===== src/rtl/ex_mem_pipe_reg_pkg.sv =====
// ============================================================================
// Module : ex_mem_pipe_reg_pkg
// Brief  : Shared widths, payload width helper and skid-slot state encodings.
// Rev    : 1.0
// ============================================================================
`default_nettype none

package ex_mem_pipe_reg_pkg;

  localparam int XLEN_DEF = 32;
  localparam int RD_W_DEF = 5;
  localparam int PAYLOAD_W_DEF = 3 * XLEN_DEF + RD_W_DEF + 4;

  localparam logic [1:0] EMPTY = 2'd0;
  localparam logic [1:0] ONE   = 2'd1;
  localparam logic [1:0] FULL  = 2'd2;

  typedef struct packed {
    logic taken;
    logic we;
    logic ld;
    logic str;
  } ctrl_t;

  function automatic int payload_w(input int xlen, input int rd_w);
    return 3 * xlen + rd_w + 4;
  endfunction

endpackage

`default_nettype wire


===== src/rtl/ex_mem_pipe_reg_if.sv =====
// ============================================================================
// Module : ex_mem_pipe_reg_if
// Brief  : Valid/ready pipeline bus carrying the EX->MEM payload.
// Rev    : 1.0
// ============================================================================
`default_nettype none

interface ex_mem_pipe_reg_if
  import ex_mem_pipe_reg_pkg::*;
#(
  parameter int XLEN = XLEN_DEF,
  parameter int RD_W = RD_W_DEF
) ();

  logic            valid;
  logic            ready;
  logic [XLEN-1:0] alu_out;
  logic [XLEN-1:0] a2;
  logic [XLEN-1:0] b2;
  logic [RD_W-1:0] rd;
  logic            taken;
  logic            we;
  logic            ld;
  logic            str;

  modport master (
    output valid, alu_out, a2, b2, rd, taken, we, ld, str,
    input  ready
  );

  modport slave (
    input  valid, alu_out, a2, b2, rd, taken, we, ld, str,
    output ready
  );

endinterface

`default_nettype wire


===== src/rtl/ex_mem_pipe_reg_slot.sv =====
// ============================================================================
// Module : ex_mem_pipe_reg_slot
// Brief  : One pipeline entry: valid bit plus payload, with load and clear.
// Rev    : 1.0
// ============================================================================
`default_nettype none

module ex_mem_pipe_reg_slot #(
  parameter int W = 8
) (
  input  logic         clk,
  input  logic         rst_n,
  input  logic         load_i,
  input  logic         clear_i,
  input  logic [W-1:0] data_i,
  output logic         valid_o,
  output logic [W-1:0] data_o
);

  logic         valid_q, valid_d;
  logic [W-1:0] data_q, data_d;

  // Clear only drops the valid bit; the payload keeps its last value.
  always_comb begin
    valid_d = valid_q;
    data_d  = data_q;
    if (clear_i) begin
      valid_d = 1'b0;
    end else if (load_i) begin
      valid_d = 1'b1;
      data_d  = data_i;
    end
  end

  always_ff @(posedge clk or negedge rst_n) begin
    if (!rst_n) begin
      valid_q <= 1'b0;
      data_q  <= '0;
    end else begin
      valid_q <= valid_d;
      data_q  <= data_d;
    end
  end

  assign valid_o = valid_q;
  assign data_o  = data_q;

endmodule

`default_nettype wire


===== src/rtl/ex_mem_pipe_reg.sv =====
// ============================================================================
// Module : ex_mem_pipe_reg
// Brief  : EX->MEM pipeline register with valid/ready, flush and a saturating
//          stall counter. Define EX_MEM_SKID_EN for a registered-ready skid slot.
// Rev    : 1.0
// ============================================================================
`default_nettype none

module ex_mem_pipe_reg
  import ex_mem_pipe_reg_pkg::*;
#(
  parameter int XLEN        = XLEN_DEF,
  parameter int RD_W        = RD_W_DEF,
  parameter int STALL_CNT_W = 16
) (
  input  logic                   clk,
  input  logic                   rst_n,
  input  logic                   flush_i,
  ex_mem_pipe_reg_if.slave       ex_s,
  ex_mem_pipe_reg_if.master      mem_m,
  output logic [STALL_CNT_W-1:0] stall_cnt_o
);

  localparam int PW = payload_w(XLEN, RD_W);

  logic [PW-1:0]          w_ex_pl;
  logic [PW-1:0]          w_main_pl;
  logic                   w_main_valid;
  logic                   w_ex_ready;
  logic                   w_accept;
  logic                   w_consume;
  logic                   w_main_ld;
  logic                   w_main_clr;
  ctrl_t                  w_ctrl;
  logic [STALL_CNT_W-1:0] stall_cnt_q, stall_cnt_d;

  assign w_ex_pl   = {ex_s.alu_out, ex_s.a2, ex_s.b2, ex_s.rd,
                      ex_s.taken, ex_s.we, ex_s.ld, ex_s.str};
  assign w_accept  = ex_s.valid & w_ex_ready;
  assign w_consume = w_main_valid & mem_m.ready;
  assign ex_s.ready = w_ex_ready;

`ifdef EX_MEM_SKID_EN
  logic          w_skid_valid;
  logic [PW-1:0] w_skid_pl;
  logic [PW-1:0] w_main_d;
  logic [1:0]    w_state;
  logic          w_skid_ld, w_skid_clr, w_main_from_skid;

  // The slot valid bits are the state register: main is always the oldest.
  assign w_state    = w_skid_valid ? FULL : (w_main_valid ? ONE : EMPTY);
  assign w_ex_ready = !flush_i && (w_state != FULL);

  always_comb begin
    w_main_ld        = 1'b0;
    w_main_clr       = 1'b0;
    w_skid_ld        = 1'b0;
    w_skid_clr       = 1'b0;
    w_main_from_skid = 1'b0;
    if (flush_i) begin
      w_main_clr = 1'b1;
      w_skid_clr = 1'b1;
    end else begin
      case (w_state)
        EMPTY: w_main_ld = w_accept;
        ONE: begin
          if (w_accept && !w_consume)      w_skid_ld  = 1'b1;
          else if (w_accept && w_consume)  w_main_ld  = 1'b1;
          else if (w_consume)              w_main_clr = 1'b1;
        end
        FULL: begin
          if (w_consume) begin
            w_main_ld        = 1'b1;
            w_main_from_skid = 1'b1;
            w_skid_clr       = 1'b1;
          end
        end
        default: begin
          w_main_clr = 1'b1;
          w_skid_clr = 1'b1;
        end
      endcase
    end
  end

  assign w_main_d = w_main_from_skid ? w_skid_pl : w_ex_pl;

  ex_mem_pipe_reg_slot #(.W(PW)) u_skid (
    .clk     (clk),
    .rst_n   (rst_n),
    .load_i  (w_skid_ld),
    .clear_i (w_skid_clr),
    .data_i  (w_ex_pl),
    .valid_o (w_skid_valid),
    .data_o  (w_skid_pl)
  );
`else
  logic [PW-1:0] w_main_d;

  assign w_ex_ready = !flush_i && (!w_main_valid || mem_m.ready);
  assign w_main_ld  = w_accept;
  assign w_main_clr = flush_i || (w_consume && !w_accept);
  assign w_main_d   = w_ex_pl;
`endif

  ex_mem_pipe_reg_slot #(.W(PW)) u_main (
    .clk     (clk),
    .rst_n   (rst_n),
    .load_i  (w_main_ld),
    .clear_i (w_main_clr),
    .data_i  (w_main_d),
    .valid_o (w_main_valid),
    .data_o  (w_main_pl)
  );

  assign w_ctrl        = ctrl_t'(w_main_pl[3:0]);
  assign mem_m.valid   = w_main_valid;
  assign mem_m.alu_out = w_main_pl[PW-1 -: XLEN];
  assign mem_m.a2      = w_main_pl[PW-1-XLEN -: XLEN];
  assign mem_m.b2      = w_main_pl[RD_W+4 +: XLEN];
  assign mem_m.rd      = w_main_pl[4 +: RD_W];
  assign mem_m.taken   = w_ctrl.taken & w_main_valid;
  assign mem_m.we      = w_ctrl.we    & w_main_valid;
  assign mem_m.ld      = w_ctrl.ld    & w_main_valid;
  assign mem_m.str     = w_ctrl.str   & w_main_valid;

  // Flush leaves the counter alone; only reset clears it.
  assign stall_cnt_d = (w_main_valid && !mem_m.ready && (stall_cnt_q != '1))
                     ? stall_cnt_q + {{(STALL_CNT_W-1){1'b0}}, 1'b1}
                     : stall_cnt_q;

  always_ff @(posedge clk or negedge rst_n) begin
    if (!rst_n) stall_cnt_q <= '0;
    else        stall_cnt_q <= stall_cnt_d;
  end

  assign stall_cnt_o = stall_cnt_q;

endmodule

`default_nettype wire


===== src/flat_wrapper.sv =====
// flat-port wrapper written by rule: the top's interface ports become plain ports
module ex_mem_pipe_reg_flat import ex_mem_pipe_reg_pkg::*;
#(
  parameter int XLEN        = XLEN_DEF,
  parameter int RD_W        = RD_W_DEF,
  parameter int STALL_CNT_W = 16
)
  (clk, rst_n, flush_i, stall_cnt_o, ex_s_valid, ex_s_alu_out, ex_s_a2, ex_s_b2, ex_s_rd, ex_s_taken, ex_s_we, ex_s_ld, ex_s_str, ex_s_ready, mem_m_valid, mem_m_alu_out, mem_m_a2, mem_m_b2, mem_m_rd, mem_m_taken, mem_m_we, mem_m_ld, mem_m_str, mem_m_ready);
  ex_mem_pipe_reg_if #(.XLEN(XLEN), .RD_W(RD_W)) ex_s_i ();
  ex_mem_pipe_reg_if #(.XLEN(XLEN), .RD_W(RD_W)) mem_m_i ();
  input  logic clk;
  input  logic rst_n;
  input  logic flush_i;
  output logic [STALL_CNT_W-1:0] stall_cnt_o;
  input wire logic [$bits(ex_s_i.valid)-1:0] ex_s_valid;
  input wire logic [$bits(ex_s_i.alu_out)-1:0] ex_s_alu_out;
  input wire logic [$bits(ex_s_i.a2)-1:0] ex_s_a2;
  input wire logic [$bits(ex_s_i.b2)-1:0] ex_s_b2;
  input wire logic [$bits(ex_s_i.rd)-1:0] ex_s_rd;
  input wire logic [$bits(ex_s_i.taken)-1:0] ex_s_taken;
  input wire logic [$bits(ex_s_i.we)-1:0] ex_s_we;
  input wire logic [$bits(ex_s_i.ld)-1:0] ex_s_ld;
  input wire logic [$bits(ex_s_i.str)-1:0] ex_s_str;
  output wire logic [$bits(ex_s_i.ready)-1:0] ex_s_ready;
  output wire logic [$bits(mem_m_i.valid)-1:0] mem_m_valid;
  output wire logic [$bits(mem_m_i.alu_out)-1:0] mem_m_alu_out;
  output wire logic [$bits(mem_m_i.a2)-1:0] mem_m_a2;
  output wire logic [$bits(mem_m_i.b2)-1:0] mem_m_b2;
  output wire logic [$bits(mem_m_i.rd)-1:0] mem_m_rd;
  output wire logic [$bits(mem_m_i.taken)-1:0] mem_m_taken;
  output wire logic [$bits(mem_m_i.we)-1:0] mem_m_we;
  output wire logic [$bits(mem_m_i.ld)-1:0] mem_m_ld;
  output wire logic [$bits(mem_m_i.str)-1:0] mem_m_str;
  input wire logic [$bits(mem_m_i.ready)-1:0] mem_m_ready;
  assign ex_s_i.valid = ex_s_valid;
  assign ex_s_i.alu_out = ex_s_alu_out;
  assign ex_s_i.a2 = ex_s_a2;
  assign ex_s_i.b2 = ex_s_b2;
  assign ex_s_i.rd = ex_s_rd;
  assign ex_s_i.taken = ex_s_taken;
  assign ex_s_i.we = ex_s_we;
  assign ex_s_i.ld = ex_s_ld;
  assign ex_s_i.str = ex_s_str;
  assign ex_s_ready = ex_s_i.ready;
  assign mem_m_valid = mem_m_i.valid;
  assign mem_m_alu_out = mem_m_i.alu_out;
  assign mem_m_a2 = mem_m_i.a2;
  assign mem_m_b2 = mem_m_i.b2;
  assign mem_m_rd = mem_m_i.rd;
  assign mem_m_taken = mem_m_i.taken;
  assign mem_m_we = mem_m_i.we;
  assign mem_m_ld = mem_m_i.ld;
  assign mem_m_str = mem_m_i.str;
  assign mem_m_i.ready = mem_m_ready;
  ex_mem_pipe_reg #(.XLEN(XLEN), .RD_W(RD_W), .STALL_CNT_W(STALL_CNT_W)) u_core (.clk(clk), .rst_n(rst_n), .flush_i(flush_i), .ex_s(ex_s_i), .mem_m(mem_m_i), .stall_cnt_o(stall_cnt_o));
endmodule

===== config.mk =====
export PLATFORM = ihp-sg13g2
export DESIGN_NAME = ex_mem_pipe_reg_flat
export DESIGN_NICKNAME = d
export VERILOG_FILES = /design/src/rtl/ex_mem_pipe_reg_pkg.sv /design/src/rtl/ex_mem_pipe_reg_if.sv /design/src/rtl/ex_mem_pipe_reg_slot.sv /design/src/rtl/ex_mem_pipe_reg.sv /design/src/flat_wrapper.sv
export SDC_FILE = /design/constraint.sdc
export NUM_CORES = 1
export LEC_CHECK = 0
export ABC_AREA = 1
export BUFFER_PORTS_ARGS = -buffer_cell sg13g2_buf_2
export CORE_MARGIN = 30
export CORE_UTILIZATION = 30
export DETAILED_ROUTE_END_ITERATION = 12
export SLEW_MARGIN = 20
export SYNTH_ARGS = -nofsm -noshare
export SYNTH_HDL_FRONTEND = slang
export SYNTH_SLANG_ARGS = --single-unit

===== constraint.sdc =====
create_clock -name clk -period 2.1 [get_ports clk]
set_clock_uncertainty 0.1 [all_clocks]
set_input_delay 0.105 -clock clk [delete_from_list [all_inputs] [get_ports clk]]
set_output_delay 0.105 -clock clk [all_outputs]
set_load 0.005 [all_outputs]

Yosys cells after proc, flatten, opt, wreduce, memory -nomap -nowiden:

Index checks and enable logic that the tools add are counted.

* bits in registers: 122
* input bits: 110
* output and inout port bits: 123

* $add $sub $neg: 1
* eq/ne operators: 1
* mux-type cells: 2
* bitwise gates (word level): 7
* reductions and logical operators: 12

Operators with widths (number)
* adder 16 x 1 -> 16 bit (second input constant): 1
* inequality test 16 bit (second input constant): 1
* bitwise AND 1 bit: 6
* logical AND 1 bit: 4
* logical NOT 1 bit: 4
* logical OR 1 bit: 2
* 2-to-1 mux 1 bit: 2
* AND reduction 2 bit: 1
* nonzero test 2 bit: 1
* NOT 1 bit: 1

Logic depth before layout (Yosys ltp):

Gate-level depths: netlist (run 1).

* depth in word-level cells: 9
* depth in mapped cells: 11
* gate-level depth less buffers: 10

Hierarchy:

Synthesis (run 1) repeated with hierarchy kept, for this count alone.

* cell total of the unflattened synthesis: 586
* area, all modules: 9834.0 µm²

Modules (own cells, without submodules)
* ex_mem_pipe_reg_slot: instances 1, cells each 460, area each 8134.0 µm²
* ex_mem_pipe_reg: instances 1, cells each 126, area each 1700.1 µm²

Least setup slack after synthesis (run 1):

Ideal clock, no wire load.

* path type: register to register
* start point: reg u_core.stall_cnt_q[0] (netlist: u_core.stall_cnt_o[0])
* end point: reg u_core.stall_cnt_q[4] (netlist: u_core.stall_cnt_o[4])
* library setup time: 0.118 ns
* arrival: 1.605 ns
* path slack: 0.276 ns
* cell stages (with the launch flop): 12
* path buffers: 1
* cells stage by stage: dfrbpq_1 nand2_2 nor3_2 nand4_1 nor3_2 nand3_1 nor3_2 nand3_1 nand2_2 buf_8 nand2_2 nand2_1

* word-level cells in the longest chain between the ends: 2
* elaborated cells on any way between the ends: 3

Ends and longest elaborated chain
* start, declared: RTL line ex_mem_pipe_reg.sv:35 `logic [STALL_CNT_W-1:0] stall_cnt_q, stall_cnt_d;`
* start signal, assigned: RTL line ex_mem_pipe_reg.sv:134 `else stall_cnt_q <= stall_cnt_d;`
* parallel branches: the longest is 2 deep, another holds adder 16 x 1 -> 16 bit

Several ways; the timed one is not identified.
A chain may end at the register's enable or synchronous reset.

Worst setup path in the final report (run 1):

* start point: reg u_core.stall_cnt_q[0] (netlist: u_core.stall_cnt_o[0])
* end point: reg u_core.stall_cnt_q[9] (netlist: u_core.stall_cnt_o[9])

The elaborated chain is that of the path after synthesis.

==> results.txt, run 1 <==
----------------------------------------------------
[Critical path]
  Stages on the worst setup path ... 11
  RR Endpoint ... u_core.stall_cnt_o[9]
  Slowest cell on the critical path ... dfrbpq_1
  Number of buffers and inverters on the critical path ... 1
  Worst setup slack for register-to-register paths ... 0.24 ns
  CP Data Required Time ... 2.24 ns
  Chain of cells forming the critical path ... nand2_2 -> nor3_2 -> nand4_1 -> nor3_2 -> nand3_1 -> nor3_2 -> nand3_1 -> nand2_2 -> buf_8 -> nand2_2 -> nand2_1
  Worst reg2reg path startpoint ... u_core.stall_cnt_o[0]
  Worst reg2reg path depth ... 11
  Kind of capture point of the worst setup path ... flop
  Largest stage delay on the critical path ... 0.23 ns
  Data arrival time of the critical path ... 2.00 ns
  Worst setup path start ... u_core.stall_cnt_o[0]
  Class of the most critical setup path ... reg -> reg
  Largest fanout of any net on the critical path ... 8
  End point of the critical path ... u_core.stall_cnt_o[9]
  Dominant delay contributor by cell family on the critical path ... simple AND/OR/NAND/NOR gates
  CP startpoint kind ... flop

[Route]
  Count of TritonRoute iterations in the first routing pass ... 4
  Vias/cell ... 5.464
  Total wirelength of the detailed-routed design ... 27.44 mm
  Routed length per placed instance ... 35.63 µm
  Total number of vias ... 4207
  Final routed DRC violation total ... 0
  First DRT Iteration DRCs ... 168
  Post-DRT Antenna Nets ... 0

[GRT]
  Pin count of the biggest net entering global routing ... 17
  Via count of the first global-routing pass ... 4554
  First-pass GRT wire length ... 39.16 mm
  Initial antenna violation count ... 0
  Leftover overflow at the end of global routing ... 0
  GRT Util Overall ... 6.303%

[Synthesis]
  Cell taking the most area after synthesis ... dfrbpq_1
  Mapped Nets ... 554
  Synthesis-stage register bit count ... 122
  Area fraction of the dominant cell type after synthesis ... 62.03%
  Summed instance area of the synthesized netlist ... 9634 µm²
  Synth warn ... 1
  Number of instances in the synthesized netlist ... 444
  Largest cells by area after synthesis ... dfrbpq_1 (62%), mux2_1 (20%), buf_1 (8.6%), nand2_1 (1.8%), nand3_1 (1.7%)
  Sequential-to-total area share from yosys stat ... 62.03%
  Number of library cell types mapped by synthesis ... 19
  Post-Syn Area per Cell ... 21.70 µm²

[Floorplan]
  IO Count ... 233
  Core area ... 31720 µm²
  Horizontal extent of the die ... 239.2 µm
  Die outline height ... 239.2 µm
  Initial cell density of the core ... 30.37%
  Std-Cell Rows ... 47
  Die outline area ... 57220 µm²
  TAP cells ... 0

[STA]
  Final count of pins violating max slew ... 0
  Remaining max-slew budget at the tightest pin ... 85.83%
  Final hold violation count ... 0
  Max-fanout violation count ... 1
  Unrepaired setup endpoints after global routing ... false
  Achievable Freq ... 538.8 MHz
  Sum Neg Setup Slack ... 0 ns
  Final Cycle Share ... 88.38%
  Final worst path period need ... 1.856 ns
  Least-Margin Pin Slew ... 0.3552 ns
  Final setup violation count ... 0

[Clock network]
  Clock tree from TritonCTS ... done
  Number of sinks driven by the clock tree ... 122
  Number of clock buffers inserted by TritonCTS ... 49
  CTS clock-pin slew for the worst setup and hold paths ... 0.02 ns
  H-tree level count ... 5
  Number of resized instances in the post-cts repair step ... 0
  Clk buf depth ... 3
  Source-to-sink clock delay at the later pin of the worst-skew pair ... 0.36 ns
  Cell at the root of the clock tree ... buf_8

[Power and ir drop]
  Pwr per Cell Area ... 534.6 nW/µm²
  Portion of total power attributed to sequential cells ... 47.7%
  Net switching share of the total power ... 17.85%
  Reported net switching power ... 0.001391 W
  IR drop worst, VDD ... 5.083 mV
  Power consumption ... 0.007793 W
  Pint ... 0.006400 W
  Proportion of power drawn by combinational gates ... 11.8%
  Static leakage ... 1232 nW
  Fraction of power consumed by the clock network ... 40.5%

[Placement]
  Dpl cell area ... 11250 µm²
  Final estimated routing congestion in global placement ... 0.5842
  PortBufs ... 232
  Placed wire-length estimate after detailed placement ... 20.08 mm

[Final layout]
  Layout cell share with drive strength beyond 1 ... 40.00%
  Commonest cells after routing, fill and taps aside ... buf_2 (241), dfrbpq_1 (122), dlygate4sd3_1 (109), mux2_1 (105)
  Final core area utilization ... 45.95%
  Layout Cell Area excl Fill ... 14580 µm²
  Most common library cell in the layout ignoring fill and taps ... buf_2
  # diodes ... 0
  Layout Area Growth over Synthesis ... 51.30%
  Final Net Count ... 876

[Run]
  Number of maximum-capacitance constraint violations ... 0

[Status]
  Failing checks ... max-fanout violations
  Status ... finished, violations left

[Min path]
  Class of the tightest hold or removal check ... in -> reg

----------------------------------------------------
## per-layer routing
metal / vias up / wire length (µm) / global-route usage, %
Metal5: - / 0 / 0
Metal4: 0 / 582 / 0.2858
Metal3: 69 / 11350 / 9.427
Metal2: 2007 / 15510 / 16.26
Metal1: 2131 / - / -
## cells in the mapped netlist
| cell | n |
|---|---|
| nand2_2 | 12 |
| inv_1 | 15 |
| nand2b_1 | 2 |
| buf_8 | 1 |
| nor2b_1 | 6 |
| nor3_1 | 1 |
| buf_2 | 1 |
| nand2_1 | 24 |
| nand4_1 | 1 |
| dfrbpq_1 | 122 |
| xnor2_1 | 4 |
| nand3_1 | 18 |
| a21oi_1 | 4 |
| nor2_1 | 5 |
| o21ai_1 | 3 |
| nor3_2 | 3 |
| xor2_1 | 3 |
| buf_1 | 114 |
| mux2_1 | 105 |
## cell families after synthesis
kind of cell | share of synthesized area (%)
xor gates and xnor gates | 1.055
DFF | 62.03
and+or+nand+nor | 6.704
buffers and inverters | 9.774
AOI/OAI and AO/OA | 0.6591
muxes | 19.77
## power by group through the flow
stage	Combinational (W)	Sequential (W)	Clock, W
5_1_grt	0.000989	0.00375	0.00333
2_1_floorplan	0.000433	0.00368	0
3_3_place_gp	0.000779	0.00372	0
4_1_cts	0.000919	0.00372	0.00320
6_report	0.000916	0.00372	0.00316
3_5_place_dp	0.000786	0.00374	0
## state kept, by name, summed over array words and instances (netlist names)
name	flops
u_core.stall_cnt_o	16
u_core.u_main.data_o	105
u_core.u_main.valid_o	1
## worst min-delay path, cell delays in order
cell,delay (ns)
buf_2,0.06
nand2_1,0.20
mux2_1,0.19
## through the flow
step	hold WS [ns]	setup slack, ns	instances
after floorplan	0.05772	0.2762	444
after global placement	0.1258	0.2448	604
after detailed placement	0.1285	0.1603	604
after CTS	0.1470	0.1549	768
after global routing	0.1593	0.04560	770
final	0.1348	0.2439	770
## how the worst min path moves through the flow
stage | startpoint | endpoint | slack, ns | cells past startpoint
floorplan | flush_i | u_core.u_main.valid_o | 0.06 | 1
global placement | flush_i | u_core.u_main.valid_o | 0.13 | 2
detailed placement | flush_i | u_core.u_main.valid_o | 0.13 | 2
CTS | ex_s_b2[31] | u_core.u_main.data_o[40] | 0.15 | 3
global route | ex_s_a2[2] | u_core.u_main.data_o[43] | 0.16 | 3
finish | ex_s_valid | u_core.u_main.data_o[79] | 0.13 | 3
## cell type report
| class | instances | area [µm²] |
|---|---|---|
| flip-flops and latches | 122 | 5977 |
| clock buffers | 49 | 1504 |
| inverters | 15 | 81.65 |
| repair buffers | 387 | 4266 |
| multi-input cells | 191 | 2716 |
| fillers | 1721 | 17150 |
| clock inverters | 6 | 32.66 |
## repair_timing
item,in CTS,in global routing
setup buffers,0,2
hold buffers,109,0
setup endpoints to repair,0,10
hold endpoints to repair,110,0
Power figures use the tool's default switching activity.
==> run 2: changes to the inputs <==
- CORE_UTILIZATION: 30 -> 53
- PLACE_DENSITY: default -> 0.87
- clock period: 2.1 -> 2.2 ns (I/O delays scaled with it)
==> run 2 against run 1 <==
  * The run still ends with max-fanout violations unresolved
  * Sequential cell count unchanged
  * Non-clock buffer count unchanged
  * Sequential power decreased by 4%
  * Wire length increased by 2.7%
  * Final area decreased by 4.7%
  * Via count increased by 2.8%
  * Sequential share of layout area increased by 2.0 points
  * Critical path depth unchanged
  * Clock power decreased by 45%
  * Power decreased by 21%
  * Global-route usage increased by 3.3 points
  * Die area decreased by 34%
  * Critical path type unchanged
  * Critical endpoint is now u_core.stall_cnt_o[7]
  * Largest power group unchanged
==> results.txt, run 2 (synthesis gave the netlist of run 1 again) <==
----------------------------------------------------
[STA]
  Final count of pins violating max slew ... 0 (unchanged)
  Final Cycle Share ... 91.52% (+3.1 points)
  Final hold violation count ... 0 (unchanged)
  Least-Margin Pin Slew ... 0.2446 ns (-0.1106 ns)
  Achievable Freq ... 496.6 MHz (-7.8%)
  Remaining max-slew budget at the tightest pin ... 90.25% (+4.4 points)
  Sum Neg Setup Slack ... 0 ns (unchanged)
  Final setup violation count ... 0 (unchanged)
  Unrepaired setup endpoints after global routing ... false
  Min setup slack post-route ... 0.1865 ns (-0.05744 ns)
  Max-fanout violation count ... 1 (unchanged)
  Final worst path period need ... 2.014 ns (+0.1574 ns)

[Power and ir drop]
  Net switching share of the total power ... 18.76% (+0.91 points)
  Pint ... 0.005025 W (-21%)
  Portion of total power attributed to sequential cells ... 57.5% (+9.8 points)
  Fraction of power consumed by the clock network ... 28.3% (-12 points)
  Pwr per Cell Area ... 445.3 nW/µm² (-17%)
  IR drop worst, VDD ... 4.105 mV (-19%)
  Reported net switching power ... 0.001160 W (-17%)
  Proportion of power drawn by combinational gates ... 14.3% (+2.5 points)
  Static leakage ... 397.6 nW (-68%)

[Critical path]
  Class of the most critical setup path ... reg -> reg
  Kind of capture point of the worst setup path ... flop
  RR Endpoint ... u_core.stall_cnt_o[7]
  Worst reg2reg path depth ... 11 (unchanged)
  CP Data Required Time ... 2.40 ns (+0.16 ns)
  Worst setup path start ... u_core.stall_cnt_o[0]
  Worst setup slack for register-to-register paths ... 0.19 ns (-0.06 ns)
  CP startpoint kind ... flop
  Data arrival time of the critical path ... 2.21 ns (+0.21 ns)
  Worst reg2reg path startpoint ... u_core.stall_cnt_o[0]
  Largest fanout of any net on the critical path ... 8 (unchanged)

[Min path]
  Class of the tightest hold or removal check ... in -> reg
  Start point of the worst min-delay path ... ex_s_valid
  Number of cells traversed by the worst hold path ... 4 (+1)
  Hold Path Sink ... u_core.u_main.data_o[53]

[GRT]
  GRT Util Overall ... 9.612% (+3.3 points)
  Leftover overflow at the end of global routing ... 0 (unchanged)
  Via count of the first global-routing pass ... 4574 (+0.44%)
  First-pass GRT wire length ... 39.64 mm (+1.2%)
  Initial antenna violation count ... 0 (unchanged)
  Pin count of the biggest net entering global routing ... 17 (unchanged)

[Final layout]
  # diodes ... 0 (unchanged)
  Commonest cells after routing, fill and taps aside ... buf_2 (237), dfrbpq_1 (122), dlygate4sd3_1 (109), mux2_1 (105), buf_1 (41)
  Flip-flop count of the largest register, all copies and words added ... 105 (unchanged)
  Most common library cell in the layout ignoring fill and taps ... buf_2
  Layout cell share with drive strength beyond 1 ... 39.09% (-0.91 points)
  Layout Area Growth over Synthesis ... 44.18%
  Final Net Count ... 876 (unchanged)

[Placement]
  Placed wire-length estimate after detailed placement ... 19.11 mm (-4.9%)
  Setup Slack @ Placement ... 0.1293 ns (-0.03093 ns)
  PortBufs ... 232 (unchanged)
  Final estimated routing congestion in global placement ... 0.6119 (+4.7%)

[Clock network]
  Number of sinks driven by the clock tree ... 122 (unchanged)
  Clock tree from TritonCTS ... done
  Clk buf depth ... 3 (unchanged)
  H-tree level count ... 5 (unchanged)
  Number of clock buffers inserted by TritonCTS ... 49 (unchanged)
  CTS clock-pin slew for the worst setup and hold paths ... 0.04 ns (+0.02 ns)
  Cell at the root of the clock tree ... buf_4
  Source-to-sink clock delay at the later pin of the worst-skew pair ... 0.42 ns (+0.06 ns)

[Route]
  Total wirelength of the detailed-routed design ... 28.17 mm (+2.7%)
  Routed length per placed instance ... 36.58 µm (+2.7%)
  Total number of vias ... 4324 (+2.8%)
  Post-DRT Antenna Nets ... 0 (unchanged)
  Vias/cell ... 5.616 (+2.8%)
  First DRT Iteration DRCs ... 256 (+52%)
  Count of TritonRoute iterations in the first routing pass ... 6 (+2)
  Final routed DRC violation total ... 0 (unchanged)

[Run]
  Number of maximum-capacitance constraint violations ... 0 (unchanged)

[Floorplan]
  IO Count ... 233 (unchanged)
  Initial cell density of the core ... 54.18% (+24 points)
  Core area ... 17780 µm² (-44%)
  Std-Cell Rows ... 35 (-26%)
  Horizontal extent of the die ... 194.8 µm (-19%)
  Die outline area ... 37960 µm² (-34%)
  Die outline height ... 194.8 µm (-19%)
  TAP cells ... 0 (unchanged)

[Status]
  Status ... finished, violations left
  Failing checks ... max-fanout violations

----------------------------------------------------
run 2: cell types whose count changed in the layout (fill, tap and decap cells not counted):
cell	change
buf_2	-4
buf_4	+31
buf_1	+7
buf_16	-16
buf_8	-18
run 2: power groups by stage:
stage                     Sequential, W  Clock, W  Combinational, W
after floorplan                 0.00352         0          0.000413
after global placement          0.00355         0          0.000725
after detailed placement        0.00356         0          0.000739
after CTS                       0.00354   0.00174          0.000866
after global routing            0.00358   0.00186          0.000946
final                           0.00356   0.00175          0.000882
run 2: worst max path at each step:
stage	endpoint	slack, ns
after global placement	u_core.stall_cnt_o[3]	0.30
after floorplan	u_core.stall_cnt_o[4]	0.38
after global routing	u_core.stall_cnt_o[7]	0.05
after detailed placement	u_core.stall_cnt_o[7]	0.13
after CTS	u_core.stall_cnt_o[7]	0.11
final	u_core.stall_cnt_o[7]	0.19
run 2: stage by stage:
step           hold WS [ns]  power [W]  cells  area, µm²  util [%]
2_1_floorplan       0.06272   0.003929    444       9634         -
3_3_place_gp         0.1348   0.004274    604      11210     63.03
3_5_place_dp         0.1401   0.004304    604      11210     63.03
4_1_cts             0.07283   0.006152    768      13880     78.04
5_1_grt              0.1062   0.006382    770      13890     78.12
6_report            0.09484   0.006186    770      13890     78.12
run 2: repair_timing:
item | in CTS | in global routing
hold buffers | 109 | 0
endpoints found under the hold margin | 124 | 0
setup endpoints to repair | 0 | 8
setup buffers | 0 | 2
gates resized for setup | 0 | 0
run 2: worst max-delay path, cell delays in order, from the launching register on:
cell and delay (ns):
dfrbpq_1 0.24, nand2_2 0.12, nor3_2 0.18, nand4_1 0.21
nor3_2 0.18, nand3_1 0.18, nor3_2 0.11, nand3_1 0.12
buf_1 0.14, buf_1 0.16, nand3_1 0.07, nand2_1 0.07
run 2: per-layer routing:
| metal | GRT usage, % | routed length [µm] |
|---|---|---|
| Metal3 | 14.18 | 11700 |
| Metal4 | 0.04582 | 410 |
| Metal2 | 25.49 | 16060 |
| Metal5 | 0 | 0 |
run 2: final cells by class:
cell class              instances  area (µm²)
flip-flops and latches        122        5977
repair buffers                387        4228
fillers                       594        3890
multi-input cells             191        2716
clock buffers                  49       856.4
inverters                      15       81.65
clock inverters                 6       32.66
==> run 3: changes to the inputs <==
- CORE_ASPECT_RATIO: default -> 1.1
- CORE_UTILIZATION: 53 -> 54
- CTS_BUF_LIST: default -> sg13g2_buf_2
- PLACE_DENSITY: 0.87 -> 0.88
- RECOVER_POWER: default -> 100
==> run 3 against run 2 <==
  * The run still ends with max-fanout violations unresolved
  * Utilization shrank 1.2 points
  * Sequential power is essentially flat
  * Worst hold slack gained 0.056 ns
  * Sequential cell count is the same
  * Maximum frequency shrank 2.8%
  * First-iteration DRC count grew 56%
  * Via count grew 1.5%
  * Die area shrank 1.2%
  * Register-to-register slack lost 0.06 ns
  * Combinational power shrank 7.8%
  * Critical path depth is the same
  * Largest cell class unchanged
  * Largest power group unchanged
  * Highest routed layer unchanged
==> results.txt, run 3 (synthesis gave the netlist of run 1 again) <==
----------------------------------------------------
[Status]
  Status ... finished, violations left
  Failing checks ... max-fanout violations

[Power and ir drop]
  Power consumption ... 0.005380 W (-13%)
  Pwr per Cell Area ... 405.5 nW/µm² (-8.9%)
  Static leakage ... 372.0 nW (-6.4%)
  IR drop worst, VDD ... 4.947 mV (+21%)

[Placement]
  Final estimated routing congestion in global placement ... 0.5961 (-2.6%)
  Placed wire-length estimate after detailed placement ... 19.09 mm (about the same)
  Post-placement cell count ... 604 (unchanged)
  Setup Slack @ Placement ... 0.1481 ns (+0.01882 ns)
  PortBufs ... 232 (unchanged)
  Dpl cell area ... 11250 µm² (+0.36%)

[Clock network]
  Clock tree from TritonCTS ... done
  H-tree level count ... 5 (unchanged)
  Clk buf depth ... 3 (unchanged)
  Cell at the root of the clock tree ... buf_2
  Number of clock buffers inserted by TritonCTS ... 49 (unchanged)
  Number of sinks driven by the clock tree ... 122 (unchanged)
  CTS clock-pin slew for the worst setup and hold paths ... 0.06 ns (+0.02 ns)
  Source-to-sink clock delay at the later pin of the worst-skew pair ... 0.41 ns (about the same)

[Critical path]
  Data arrival time of the critical path ... 2.27 ns (+0.06 ns)
  CP Data Required Time ... 2.40 ns (about the same)
  CP startpoint kind ... flop
  Class of the most critical setup path ... reg -> reg
  Worst reg2reg path depth ... 11 (unchanged)
  Worst reg2reg path startpoint ... u_core.stall_cnt_o[0]
  Kind of capture point of the worst setup path ... flop
  Worst setup path start ... u_core.stall_cnt_o[0]
  Largest fanout of any net on the critical path ... 7 (-1)

[GRT]
  Via count of the first global-routing pass ... 4502 (-1.6%)
  Initial antenna violation count ... 0 (unchanged)
  Pin count of the biggest net entering global routing ... 17 (unchanged)
  Leftover overflow at the end of global routing ... 0 (unchanged)
  First-pass GRT wire length ... 39.29 mm (-0.89%)
  GRT Util Overall ... 9.800% (+0.19 points)

[STA]
  Final worst path period need ... 2.072 ns (+0.05861 ns)
  Achievable Freq ... 482.6 MHz (-2.8%)
  Max-fanout violation count ... 1 (unchanged)
  Least-Margin Pin Slew ... 0.3424 ns (+0.09780 ns)
  Final setup violation count ... 0 (unchanged)
  Final hold violation count ... 0 (unchanged)
  Min setup slack post-route ... 0.1279 ns (-0.05861 ns)
  Final Cycle Share ... 94.19% (+2.7 points)
  Final count of pins violating max slew ... 0 (unchanged)
  Remaining max-slew budget at the tightest pin ... 86.35% (-3.9 points)

[Floorplan]
  Initial cell density of the core ... 55.87% (+1.7 points)
  Core area ... 17240 µm² (-3.0%)
  Die outline area ... 37490 µm² (-1.2%)
  Std-Cell Rows ... 36 (+2.9%)
  Die outline height ... 200.1 µm (+2.7%)
  Horizontal extent of the die ... 187.4 µm (-3.8%)
  IO Count ... 233 (unchanged)
  TAP cells ... 0 (unchanged)

[Min path]
  Number of cells traversed by the worst hold path ... 3 (-1)
  Class of the tightest hold or removal check ... in -> reg
  Start point of the worst min-delay path ... ex_s_alu_out[29]

[Route]
  Vias/cell ... 5.688 (+1.3%)
  First DRT Iteration DRCs ... 399 (+56%)
  Total wirelength of the detailed-routed design ... 28.26 mm (+0.32%)
  Routed wl Metal4 ... 974 µm (+140%)
  Post-DRT Antenna Nets ... 0 (unchanged)
  Routed length per placed instance ... 36.61 µm (about the same)
  Count of TritonRoute iterations in the first routing pass ... 4 (-2)
  Wire length the detailed router placed on Metal2 ... 16.73 mm (+4.2%)
  Wire length on Metal3 ... 10.56 mm (-9.8%)
  Total number of vias ... 4391 (+1.5%)
  Final routed DRC violation total ... 0 (unchanged)

[Final layout]
  Flip-flop count of the largest register, all copies and words added ... 105 (unchanged)
  Layout Area Growth over Synthesis ... 37.70%
  Layout cell share with drive strength beyond 1 ... 22.41% (-17 points)
  Final Net Count ... 878 (+0.23%)
  Most common library cell in the layout ignoring fill and taps ... buf_1
  Filler cell count ... 667 (+12%)
  # diodes ... 0 (unchanged)
  Layout Cell Area excl Fill ... 13270 µm² (-4.5%)
  Commonest cells after routing, fill and taps aside ... buf_1 (171), buf_2 (157), dfrbpq_1 (122), dlygate4sd3_1 (109), mux2_1 (105)
  Final core area utilization ... 76.94% (-1.2 points)
  Final cell count without fillers ... 772 (+0.26%)

[Run]
  Number of maximum-capacitance constraint violations ... 0 (unchanged)

----------------------------------------------------
-- run 3: report_power, final --
group	internal, W	switching [W]	total, W
Clock	0.000444	0.000587	0.00103
Combinational	0.000466	0.000348	0.000813
Sequential	0.00339	0.000142	0.00353
Total	0.00430	0.00108	0.00538
-- run 3: metal layers --
metal / vias up / global-route usage, % / share of wire [%]
Metal1: 2122 / - / -
Metal2: 2128 / 28.19 / 59
Metal3: 141 / 12.86 / 37
Metal4: 0 / 0.1308 / 3.4
Metal5: - / 0 / 0
-- run 3: final timing paths --
kind	slack, ns	end
worst max-delay path	0.13	u_core.stall_cnt_o[3]
worst min-delay path	0.15	u_core.u_main.data_o[102]
worst max register to register	0.13	u_core.stall_cnt_o[3]
worst min register to register	0.22	u_core.u_main.data_o[20]
max in group asynchronous	0.89	u_core.stall_cnt_o[1]
min in group asynchronous	0.30	u_core.u_main.data_o[92]
-- run 3: worst max-delay path, stage by stage (launching register included) --
cell and delay (ns):
dfrbpq_1 0.24, nand2_2 0.10, nor3_2 0.16, nand4_1 0.26, nor3_2 0.18, nand3_1 0.21, nor3_2 0.13, nand3_1 0.14
buf_1 0.16, buf_1 0.15, nand3_1 0.07, nand2_1 0.06
-- run 3: cell type report --
| class | count | area [µm²] | area share [%] |
|---|---|---|---|
| clock buffers | 49 | 444.5 | 3.351 |
| clock inverters | 6 | 32.66 | 0.2462 |
| inverters | 15 | 81.65 | 0.6154 |
| multi-input cells | 191 | 2716 | 20.47 |
| flip-flops and latches | 122 | 5977 | 45.05 |
| repair buffers | 389 | 4015 | 30.27 |
-- run 3: per-stage QoR --
step	setup TNS [ns]	hold slack (ns)
final	0	0.1512
after global routing	-0.06837	0.09051
after CTS	0	0.1283
after detailed placement	0	0.1314
after global placement	0	0.1318
after floorplan	0	0.06272
-- run 3: repair_timing --
action	4_1_cts	5_1_grt
resized for setup	0	0
setup buffers	0	4
hold buffers	109	0
endpoints found under the hold margin	119	0
setup endpoints to repair	0	8
